`config.mk`:
```
export PLATFORM = asap7
export DESIGN_NAME = axis_sample_source
export DESIGN_NICKNAME = d
export VERILOG_FILES = /design/src/rtl/axis_sample_source.sv
export SDC_FILE = /design/constraint.sdc
export NUM_CORES = 1
export LEC_CHECK = 0
export ABC_AREA = 1
export BUFFER_PORTS_ARGS = -buffer_cell BUFx2_ASAP7_75t_R
export CORE_MARGIN = 0.75
export CORE_UTILIZATION = 60
export CORNER = BC
export DETAILED_ROUTE_END_ITERATION = 7
export PLACE_DENSITY = 0.81
export SLEW_MARGIN = 10
export SYNTH_ARGS = -nofsm -noshare
export SYNTH_HDL_FRONTEND = slang
export SYNTH_SLANG_ARGS = --single-unit
```
`constraint.sdc`:
```
# times in ps, capacitances in fF
create_clock -name clk -period 265 [get_ports clk]
set_input_delay 26.5 -clock clk [delete_from_list [all_inputs] [get_ports clk]]
set_output_delay 26.5 -clock clk [all_outputs]
set_load 5 [all_outputs]
```
`src/rtl/axis_sample_source.sv`:
```
// axis_sample_source: FIFO-buffered AXI-Stream sample master, optional launch pacing via AXIS_SAMPLE_SOURCE_PACING_EN
module axis_sample_source #(
    parameter int DATA_WIDTH = 16,
    parameter int DEPTH      = 8,
    parameter int RATE_DIV   = 4
) (
    input  logic                         clk,
    input  logic                         rst,
    input  logic                         in_valid,
    output logic                         in_ready,
    input  logic [DATA_WIDTH-1:0]        in_data,
    output logic                         m_axis_data_tvalid,
    input  logic                         m_axis_data_tready,
    output logic [DATA_WIDTH-1:0]        m_axis_data_tdata,
    output logic [$clog2(DEPTH+1)-1:0]   level,
    output logic                         overflow
);
    localparam int AW = $clog2(DEPTH);
    localparam int LW = $clog2(DEPTH+1);
    logic [DATA_WIDTH-1:0] mem [DEPTH];
    logic [AW-1:0] wr_ptr, rd_ptr;
    logic push, pop, pace_ok;
    assign in_ready           = level != LW'(DEPTH);
    assign m_axis_data_tvalid = (level != '0) && pace_ok;
    assign m_axis_data_tdata  = mem[rd_ptr];
    assign push               = in_valid && in_ready;
    assign pop                = m_axis_data_tvalid && m_axis_data_tready;
    always_ff @(posedge clk) begin
        if (push) mem[wr_ptr] <= in_data;
    end
    always_ff @(posedge clk) begin
        if (rst) begin
            wr_ptr   <= '0;
            rd_ptr   <= '0;
            level    <= '0;
            overflow <= 1'b0;
        end else begin
            if (push) wr_ptr <= wr_ptr + 1'b1;
            if (pop) rd_ptr <= rd_ptr + 1'b1;
            level <= level + LW'(push) - LW'(pop);
            if (in_valid && !in_ready) overflow <= 1'b1;
        end
    end
`ifdef AXIS_SAMPLE_SOURCE_PACING_EN
    localparam int PW = $clog2(RATE_DIV+1);
    logic [PW-1:0] pace_cnt;
    always_ff @(posedge clk) begin
        if (rst) pace_cnt <= '0;
        else if (pop) pace_cnt <= PW'(RATE_DIV-1);
        else if (pace_cnt != '0) pace_cnt <= pace_cnt - 1'b1;
    end
    assign pace_ok = pace_cnt == '0;
`else
    // RATE_DIV is at least 1, so this is a constant 1
    assign pace_ok = RATE_DIV > 0;
`endif
endmodule

```
==> Word level (Yosys, flattened, before mapping) <==
Memory sizes are Yosys's and may differ from the RTL's. A register that Yosys moved wholly into a read port is not among the register bits.
Index checks and enable logic that the tools add are counted.
{ "totals": {"register_bits": 11, "latch_bits": 0, "ram_bits": 128, "rom_bits": 0, "output_inout_bits": 23, "elab_cells": 19, "n_memories": 1} }
{ "memory_table": {"columns": ["memory", "depth", "word_bits", "rd", "rd_clocked_by_memory_dff", "wr", "line", "rtl"], "rows": [
  ["mem", 8, 16, 1, 1, 1, "20", "logic [DATA_WIDTH-1:0] mem [DEPTH];"]
]} }
{ "op_classes": {"add_sub_neg": 4, "multipliers": 0, "div": 0, "magnitude_cmp": 0, "n_eq_ne": 1, "shifts": 0, "muxes": 4, "bitwise_logic": 0, "n_reduce_logical": 5} }
{ "op_table": {"columns": ["op", "n"], "rows": [
  ["$add A3 B1 Y3 const B", 2],
  ["$mux W3", 2],
  ["$add A4 B1 Y4", 1],
  ["$ne A4 B4 Y1 const B", 1],
  ["$reduce_bool A4 Y1", 1],
  ["$sub A4 B1 Y4", 1],
  ["$logic_and A1 B1 Y1", 3],
  ["$mux W1", 2],
  ["$logic_not A1 Y1", 1]
]} }

==> Longest topological paths before layout <==
Gate-level depths: netlist (run 1).
{ "depth": {"ltp_word": 4, "ltp_mapped": 10, "ltp_nobuf": 9} }

==> Least setup slack after synthesis (run 1) <==
OpenSTA, ideal clock, no wires.
{ "synth_path": {"kind": "register -> register", "from": "register level[2]", "to": "register level[2]", "setup_ps": 15.1, "arrival_time_ps": 201.1, "required_ps": 249.9, "slack_ps": 48.8, "stages_incl_launch_ff": 11, "period_less_slack_ps": 216.2, "cell_sequence": "DFFHQNx1 BUFx3 INVx2 NOR2x1 AOI21x1 NOR2x1 OAI21x1 FAx1 NAND2x1 AND2x2 OA21x2"} }
{ "synth_via": {"elab_chain_cells": 4} }
{ "synth_rtl": {"columns": ["element", "line", "rtl"], "rows": [
  ["start: declaration", "15", "output logic [$clog2(DEPTH+1)-1:0] level,"],
  ["start signal: assignment", "40", "level <= level + LW'(push) - LW'(pop);"],
  ["$ne A4 B4 Y1", "23", "assign in_ready = level != LW'(DEPTH);"],
  ["$logic_and A1 B1 Y1", "26", "assign push = in_valid && in_ready;"],
  ["$add A4 B1 Y4", "40", null],
  ["$sub A4 B1 Y4 (*)", "40", null]
]} }
Every way passes the cells marked *; elsewhere a longest branch is shown, timed or not.
A chain may end at the register's enable or synchronous reset.

==> results of run 1 <==
cell usage after synthesis:
cell / number / area, µm²
AND2x2: 5 / 0.4374
NOR2x2: 2 / 0.2916
NAND2x2: 4 / 0.5832
FAx1: 1 / 0.2041
XNOR2x2: 2 / 0.3208
OAI21x1: 5 / 0.5832
BUFx2: 30 / 2.187
INVx2: 1 / 0.05832
NAND2x1: 159 / 13.91
DFFHQNx1: 142 / 41.41
AOI21x1: 4 / 0.4666
NOR2x1: 10 / 0.8748
INVx1: 20 / 0.8748
NAND3x1: 1 / 0.1604
AND3x2: 1 / 0.1021
BUFx6f: 5 / 0.7290
INVx3: 1 / 0.07290
OR3x1: 1 / 0.08748
OA21x2: 133 / 13.57
AO21x1: 162 / 14.17
AND3x1: 5 / 0.4374
BUFx3: 12 / 1.050
final timing paths:
path                                end        from  cells past startpoint  slack, ps
setup / recovery  m_axis_data_tdata[12]        flop                      6          2
hold / removal                mem[4][6]  in_data[6]                      3          2
setup reg to reg               level[2]    level[2]                      9         41
hold reg to reg               mem[3][8]   mem[3][8]                      2         45
per-stage QoR:
| stage | setup WS (ps) | power [mW] |
|---|---|---|
| floorplan | 48.79 | 2.617 |
| global placement | 44.81 | 2.796 |
| detailed placement | 37.64 | 2.812 |
| CTS | 1.169 | 3.666 |
| global route | -0.2450 | 3.815 |
| finish | 1.620 | 3.715 |
routing by layer:
metal  vias up  share of wire  global-route usage
M4          41           0.10             0.02575
M1        2530              -                   -
M7           -              0                   0
M6           0              0                   0
M2        3498           0.40              0.2679
M5           0          0.019             0.03062
M3         387           0.48              0.2241
registers in the layout, summed over array words and instances, names as in the netlist, named ones only:
signal	cells
overflow	1
wr_ptr	3
rd_ptr	3
mem	128
level	4
repair_timing:
action | in CTS | in global routing
gates cloned | 0 | 2
setup buffers | 0 | 4
endpoints found under the hold margin | 135 | 34
hold buffers | 31 | 8
resized for setup | 8 | 31
pin swaps | 0 | 18
setup endpoints to repair | 15 | 16
cells by family (layout without fill, tap and decap cells):
group           Yosys count  count (layout)  synth area share
flops                   142             142            0.4472
compound gates          304             304            0.3110
buf+inv                  69             162           0.05370
simple gates            188             188            0.1824
fa+ha+maj                 1               1          0.002205
xor+xnor                  2               2          0.003465
critical path: cells and delay by family, from the launching register on:
kind                   cells  cell delay, ps
AND/OR/NAND/NOR            1              13
buffers and inverters      2              47
flip-flops                 1              44
AO/OA/AOI/OAI              3              56
power by group through the flow:
stage                     registers, mW  logic, mW  clock network [mW]
after detailed placement           1.43       1.38                   0
final                              1.41       1.45               0.854
after global routing               1.42       1.51               0.884
after CTS                          1.41       1.40               0.859
after floorplan                    1.42       1.20                   0
after global placement             1.43       1.37                   0
cell type report:
class,instances,share of cell area
Clock buffer,31,0.05106
Tap cell,90,0.02471
Sequential cell,142,0.3898
Clock inverter,1,0.0006863
Timing Repair Buffer,108,0.08854
Multi-Input combinational cell,495,0.4350
Inverter,22,0.01016
==> flow_summary_export.csv, run 1 <==
group,metric,value,unit
status,outcome,"finished, final reports clean",
floorplan,rows,45,
floorplan,die-area,193.8,µm²
final_layout,final_cell_mix,"AO21x1 (162), NAND2x1 (159), DFFHQNx1 (142)",
final_layout,drive_above_1_share,0.3642,
worst_setup_path,worstPathCellList,"BUFx4f -> AO21x1 -> AO21x1 -> AO21x1 -> NAND2x1 -> BUFx3",
synthesis,syn-cell-area,92.58,µm²
synthesis,syn_nets,727,
floorplan,start_util,0.6162,
drt,drt_iter0_markers,153,
timing,slew_viol_final,0,
drt,vias,6456,
timing,fmax,3.797,GHz
synthesis,syn_avg_cell_area,0.1311,µm²
power,p_per_area,34980,nW/µm²
final_layout,n_antenna_cell,0,
worst_setup_path,cp.arrival,237,ps
worst_setup_path,cp-end-kind,"primary output",
timing,min_period,263.4,ps
clock_tree,cts-root-buf,"BUFx4",
worst_setup_path,cpMostUsedCell,"AO21x1",
worst_setup_path,slowest_delay,44,ps
clock_tree,numCtsBuffers,17,
drt,m3_length,847,µm
synthesis,ys_warn_count,1,
place,dp_hpwl,1.047,mm
clock_tree,path_clk_slew,11,ps
timing,timing.hold.ws,2.101,ps
final_layout,final_area,106.2,µm²
place,dpl_cell_area,96.49,µm²
min_path,hp-class,"primary input to flop",
drt,vias_per_cell,7.262,
final_layout,final_nets,807,
timing,relSlewSlack,0.6712,
drt,m4WireLength,178,µm
clock_tree,insertion_delay,62,ps
clock_tree,htree_levels,4,
global_route,grt_start_max_net_pins,37,
worst_setup_path,critPathLaunchType,"flop",
worst_setup_path,crit_required,239,ps
global_route,grt_pass1_wl,2.812,mm
timing,setup_viol,0,
place,dp_cells,812,
power,switching_share,0.3107,
synthesis,ys_ff_latch,142,
synthesis,synthCells,706,
global_route,grt_pass1_vias,5961,
global_route,grt_usage,0.1126,
worst_setup_path,cp_max_fo,32,
floorplan,dieWidth,13.92,µm
clock_tree,cts_tree,"done",
run,maxCapViolCount,0,
synthesis,synth_cell_type_count,22,
timing,finalCritPeriodShare,0.9939,
drt,wl_m2,696,µm
place,port_buffers,42,
power,comb_power_share,0.391,
clock_tree,clock_path_buffers,2,
worst_setup_path,slowest_stage,"DFFHQNx1",
final_layout,syn_to_final_growth,14.72,%
power,seqPwrFrac,0.380,
power,p_sw,1.154,mW
timing,finalHoldViolations,0,
final_layout,multiInputGateArea,46.20,µm²
drt,wl_per_cell,1.978,µm
synthesis,yosysSeqAreaShare,0.4472,
final_layout,regArea,41.41,µm²
final_layout,fill_cells,713,
power,intPower,2.561,mW
clock_tree,clock-sinks,142,
final_layout,final_core_util,0.7069,
timing,tns,0,ps
floorplan,io_pins,43,
timing,fin_worst_skew,3.699,ps
worst_setup_path,crit_type,"flop to primary output",
power,power_frac_clock,0.230,
floorplan,design.core.area,150.2,µm²
timing,worst_slew_pin_slew,105.2,ps
power,ir_drop,7498,µV
global_route,grt.overflow.total,0,
drt,drc,0,
drt,drtAntennaViolNets,0,
place,gp_congestion,0.5338,
power,p_leak,70.38,nW
floorplan,die_h,13.92,µm
drt,first_pass_iters,4,
final_layout,stdcell_count,889,
final_layout,layout_commonest_cell,"AO21x1",
drt,routed_wl,1.758,mm
(Power assumes the default switching activity.)
==> run 2: changes to the inputs <==
--- a/config.mk
+++ b/config.mk
@@ -7,11 +7,15 @@
 export LEC_CHECK = 0
 export ABC_AREA = 1
 export BUFFER_PORTS_ARGS = -buffer_cell BUFx2_ASAP7_75t_R
+export CAP_MARGIN = 20
+export CELL_PAD_IN_SITES_DETAIL_PLACEMENT = 0
+export CELL_PAD_IN_SITES_GLOBAL_PLACEMENT = 1
 export CORE_MARGIN = 0.75
-export CORE_UTILIZATION = 60
+export CORE_UTILIZATION = 49
 export CORNER = BC
 export DETAILED_ROUTE_END_ITERATION = 7
-export PLACE_DENSITY = 0.81
+export PLACE_DENSITY_LB_ADDON = 0.1
+export RECOVER_POWER = 100
 export SLEW_MARGIN = 10
 export SYNTH_ARGS = -nofsm -noshare
 export SYNTH_HDL_FRONTEND = slang
==> flow_summary_export.csv, run 2 (synthesized netlist as in run 1, its figures left out) <==
group,metric,value,unit
status,outcome,"finished with violations",
status,violations,"negative setup slack",
final_layout,multiInputGateArea,46.03,µm²
worst_setup_path,slowest_delay,55,ps
timing,rsz0062_at_grt,"true",
min_path,hp-class,"primary input to flop",
floorplan,dieWidth,15.25,µm
floorplan,rows,50,
global_route,grt_pass1_wl,2.983,mm
worst_setup_path,cp.arrival,239,ps
worst_setup_path,cp-end-kind,"primary output",
power,p_per_area,35760,nW/µm²
final_layout,regMostFlops,"mem",
drt,vias_per_cell,7.202,
final_layout,largest_reg_flops,128,
worst_setup_path,cp_max_fo,8,
place,gp_congestion,0.5390,
floorplan,die-area,232.4,µm²
final_layout,final_cell_mix,"AO21x1 (162), NAND2x1 (161), DFFHQNx1 (141)",
timing,slew_viol_final,0,
drt,vias,6496,
timing,finalCritPeriodShare,1.001,
clock_tree,insertion_delay,62,ps
drt,drt_iter0_markers,70,
power,power,3.849,mW
clock_tree,path_clk_slew,12,ps
final_layout,reg_top3,"mem: 128 flops, level: 4 flops",
place,dp_cells,822,
place,port_buffers,42,
worst_setup_path,critPathLaunchType,"flop",
floorplan,die_h,15.25,µm
timing,relSlewSlack,0.6331,
worst_setup_path,slowest_stage,"DFFHQNx2",
timing,finalHoldViolations,0,
drt,drtAntennaViolNets,0,
final_layout,stdcell_count,902,
worst_setup_path,crit_required,239,ps
final_layout,n_antenna_cell,0,
global_route,grt_start_max_net_pins,65,
run,maxCapViolCount,0,
final_layout,final_nets,810,
timing,setup_viol,1,
clock_tree,clock_path_buffers,2,
power,ir_drop,9261,µV
global_route,grt_usage,0.1023,
clock_tree,clock-sinks,142,
floorplan,start_util,0.5000,
timing,min_period,265.2,ps
clock_tree,htree_levels,4,
clock_tree,numCtsBuffers,17,
final_layout,fill_cells,984,
timing,final.setup.worst_slack,-0.1802,ps
final_layout,syn_to_final_growth,16.28,%
final_layout,layout_commonest_cell,"AO21x1",
clock_tree,cts_tree,"done",
floorplan,io_pins,43,
worst_setup_path,crit_type,"flop to primary output",
drt,routed_wl,1.949,mm
worst_setup_path,worstPathBufferInverterCount,3,
clock_tree,cts-root-buf,"BUFx4",
worst_setup_path,worstPathCellList,"BUFx6f -> BUFx16f -> AO21x1 -> AO21x1 -> AO21x1 -> NAND2x1 -> BUFx3",
timing,fmax,3.771,GHz
place,dp_hpwl,1.103,mm
drt,wl_per_cell,2.161,µm
worst_setup_path,cpMostUsedCell,"AO21x1",
power,p_leak,72.29,nW
final_layout,regArea,41.42,µm²
worst_setup_path,path_delay_family,"flip-flops",
floorplan,design.core.area,185.2,µm²
drt,first_pass_iters,4,
global_route,grt.overflow.total,0,
drt,drc,0,
timing,fin_worst_skew,3.803,ps
timing,worst_slew_pin_slew,117.4,ps
final_layout,drive_above_1_share,0.3628,
global_route,grt_pass1_vias,5995,
==> run 2: changes by cell type in the layout (fill, tap and decap cells not counted), sizes merged <==
cell and change:
INV +3
==> run 2: worst register-to-register path, delay by kind of cell, from the launching register on <==
family,cells,stage delay (ps)
AO/OA/AOI/OAI,2,49
buffers and inverters,2,53
flip-flops,1,52
AND/OR/NAND/NOR,3,93
==> run 2: power by group <==
group / internal, mW / switching, mW
Combinational: 0.809 / 0.677
Sequential: 1.24 / 0.174
Clock: 0.622 / 0.330
Total: 2.67 / 1.18
==> run 2: path summary, 6_finish.rpt <==
path	to	cells after the start	start	slack (ps)
setup / recovery	m_axis_data_tdata[11]	7	flop	-0.2
hold / removal	mem[4][5]	3	in_data[5]	1
setup reg to reg	mem[3][5]	7	level[3]	9
hold reg to reg	mem[0][10]	2	mem[0][10]	45
==> run 2: cell type report <==
| cell class | count | share of cell area |
|---|---|---|
| multi-input cells | 495 | 0.4275 |
| repair buffers | 111 | 0.09358 |
| clock buffers | 28 | 0.05417 |
| inverters | 22 | 0.009886 |
| clock inverters | 4 | 0.002979 |
| flip-flops and latches | 142 | 0.3847 |
| well taps | 100 | 0.02709 |
==> run 2: timing repair <==
| item | CTS | global route |
|---|---|---|
| setup buffers | 0 | 6 |
| hold buffers | 29 | 6 |
| pin swaps | 0 | 22 |
| resized for setup | 9 | 42 |
| setup endpoints to repair | 14 | 16 |
| cloned | 1 | 6 |
| endpoints found under the hold margin | 135 | 24 |
==> run 2: metrics by stage <==
step / util / TNS [ps] / setup WS (ps) / hold WS (ps) / cell area, µm²
detailed placement: 0.5224 / 0 / 39.77 / 38.30 / 96.72
floorplan: - / 0 / 48.79 / 21.23 / 92.58
global route: 0.5814 / -40.86 / -7.869 / 0.2615 / 107.7
finish: 0.5814 / -0.1802 / -0.1802 / 1.403 / 107.7
CTS: 0.5686 / -2.455 / -1.194 / 0.1167 / 105.3
global placement: 0.5224 / 0 / 43.67 / 38.01 / 96.72
==> run 2: per-layer routing <==
| layer | GRT usage | wire length, µm | up-vias |
|---|---|---|---|
| M1 | - | - | 2536 |
| M2 | 0.2346 | 815 | 3616 |
| M3 | 0.2097 | 959 | 315 |
| M4 | 0.03068 | 148 | 29 |
| M5 | 0.02228 | 25 | 0 |
| M6 | 0 | 0 | 0 |
| M7 | 0 | 0 | - |
==> run 3: changes to the inputs <==
--- a/config.mk
+++ b/config.mk
@@ -10,9 +10,10 @@
 export CAP_MARGIN = 20
 export CELL_PAD_IN_SITES_DETAIL_PLACEMENT = 0
 export CELL_PAD_IN_SITES_GLOBAL_PLACEMENT = 1
-export CORE_MARGIN = 0.75
+export CORE_MARGIN = 1
 export CORE_UTILIZATION = 49
 export CORNER = BC
+export CTS_CLUSTER_DIAMETER = 5
 export DETAILED_ROUTE_END_ITERATION = 7
 export PLACE_DENSITY_LB_ADDON = 0.1
 export RECOVER_POWER = 100
==> constraint.sdc (replaced) <==
# times in ps, capacitances in fF
create_clock -name clk -period 265 [get_ports clk]
set_input_delay 53 -clock clk [delete_from_list [all_inputs] [get_ports clk]]
set_output_delay 53 -clock clk [all_outputs]
set_load 5 [all_outputs]
==> flow_summary_export.csv, run 3 (synthesized netlist as in run 1, its figures left out) <==
group,metric,value,unit
clock_tree,path_clk_slew,11,ps
final_layout,fill_cells,972,
floorplan,die_h,15.75,µm
clock_tree,numCtsBuffers,17,
final_layout,drive_above_1_share,0.3298,
drt,drt_iter0_markers,113,
place,gp_congestion,0.5356,
global_route,grt_start_max_net_pins,33,
worst_setup_path,r2r_slack,4,ps
timing,worst_slew_pin_slew,113.7,ps
timing,rsz0062_at_grt,"true",
worst_setup_path,crit_type,"flop to primary output",
timing,fin_worst_skew,3.423,ps
clock_tree,htree_levels,4,
final_layout,reg_top3,"mem: 128 flops, level: 4 flops",
worst_setup_path,slowest_delay,41,ps
global_route,grt_pass1_wl,3.068,mm
clock_tree,clock-sinks,142,
drt,vias,6321,
clock_tree,cts_tree,"done",
global_route,grt_pass1_vias,6047,
place,dp_cells,822,
timing,relSlewSlack,0.6446,
final_layout,final_nets,773,
final_layout,stdcell_count,864,
min_path,min_to,"level[3]",
worst_setup_path,cp.arrival,227,ps
worst_setup_path,cpMostUsedCell,"AO21x1",
timing,tns,-199.0,ps
final_layout,regMostFlops,"mem",
floorplan,die-area,247.9,µm²
place,dp_hpwl,1.090,mm
final_layout,final_core_util,0.5645,
drt,first_pass_iters,4,
timing,finalCritPeriodShare,1.058,
drt,drc,0,
floorplan,rows,50,
clock_tree,cts-root-buf,"BUFx4",
worst_setup_path,critPathLaunchType,"flop",
timing,setup_viol,16,
global_route,grt_usage,0.09849,
timing,finalHoldViolations,0,
final_layout,regArea,41.41,µm²
drt,drtAntennaViolNets,0,
floorplan,io_pins,43,
status,outcome,"finished with violations",
floorplan,design.core.area,185.2,µm²
drt,routed_wl,1.925,mm
worst_setup_path,cp_max_fo,9,
final_layout,n_antenna_cell,0,
place,port_buffers,42,
place,dp_slack,37.51,ps
final_layout,final_cell_mix,"AO21x1 (162), NAND2x1 (160), DFFHQNx1 (142)",
final_layout,multiInputGateArea,46.09,µm²
clock_tree,insertion_delay,61,ps
worst_setup_path,crit_required,212,ps
min_path,hp-class,"primary input to flop",
timing,final.setup.worst_slack,-15.47,ps
global_route,grt.overflow.total,0,
power,p_leak,69.65,nW
worst_setup_path,worstPathCellList,"INVx2 -> BUFx6f -> BUFx12f -> AO21x1 -> AO21x1 -> AO21x1 -> NAND2x1 -> BUFx3",
power,ir_drop,8020,µV
final_layout,layout_commonest_cell,"AO21x1",
worst_setup_path,slowest_stage,"DFFHQNx1",
final_layout,syn_to_final_growth,12.90,%
worst_setup_path,cp-end-kind,"primary output",
drt,vias_per_cell,7.316,
run,maxCapViolCount,0,
drt,wl_per_cell,2.228,µm
worst_setup_path,r2r-start,"level[1]",
worst_setup_path,r2r_cells,7,
power,p_per_area,36350,nW/µm²
worst_setup_path,r2r-end,"mem[1][12]",
timing,min_period,280.5,ps
final_layout,largest_reg_flops,128,
clock_tree,clock_path_buffers,2,
min_path,hold_path_depth,3,
timing,slew_viol_final,0,
min_path,min-delay-start,"rst",
floorplan,dieWidth,15.75,µm
status,violations,"negative setup slack",
timing,fmax,3.565,GHz
floorplan,start_util,0.5000,
## run 3: where the power goes
group          total, mW  internal (mW)  switching, mW  leakage [nW]
combinational       1.46          0.790          0.672          44.7
clock              0.929          0.619          0.310          5.61
sequential          1.41           1.24          0.171          19.4
## run 3: per-layer routing
layer,share of wire,routed length [µm],GRT usage
M3,0.49,950,0.2016
M5,0.025,48,0.02821
M7,0,0,0
M2,0.42,801,0.2254
M6,0,0,0
M4,0.064,124,0.02331
## run 3: area by class of cell
| type | instances | share of cell area |
|---|---|---|
| well taps | 100 | 0.02790 |
| multi-input cells | 495 | 0.4409 |
| clock buffers | 31 | 0.05705 |
| repair buffers | 74 | 0.06835 |
| inverters | 22 | 0.009625 |
| flip-flops and latches | 142 | 0.3962 |
## run 3: worst max-delay path by stage
stage                                 endpoint  cells after the start  slack, ps  startpoint
after floorplan                       level[2]                     10         49    level[2]
final                     m_axis_data_tdata[6]                      8        -15        flop
after CTS                 m_axis_data_tdata[4]                      8        -17        flop
after global routing      m_axis_data_tdata[6]                      8        -24        flop
after global placement    m_axis_data_tdata[4]                      7         40        flop
after detailed placement              level[2]                      9         38    level[2]
## run 3: repair_timing
action / 4_1_cts / 5_1_grt
hold buffers: 1 / 0
gates cloned: 6 / 0
setup buffers: 4 / 0
pin swaps: 16 / 6
endpoints found under the hold margin: 1 / 0
resized for setup: 42 / 5
setup endpoints to repair: 16 / 16
## run 3: per-stage QoR
stage                     instance area [µm²]  power [mW]  hold WS, ps
after global routing                    104.5       3.908        8.284
after floorplan                         92.58       2.617        43.18
after detailed placement                96.78       2.817        44.02
after global placement                  96.78       2.810        44.19
after CTS                               104.8       3.809        9.457
final                                   104.5       3.799        11.78
## run 3: worst max-delay path: cells and delay by family (launching register included)
kind,cells,cell delay [ps]
AOI/OAI and AO/OA,3,49
buffers and inverters,4,61
DFF,1,41
and+or+nand+nor,1,10
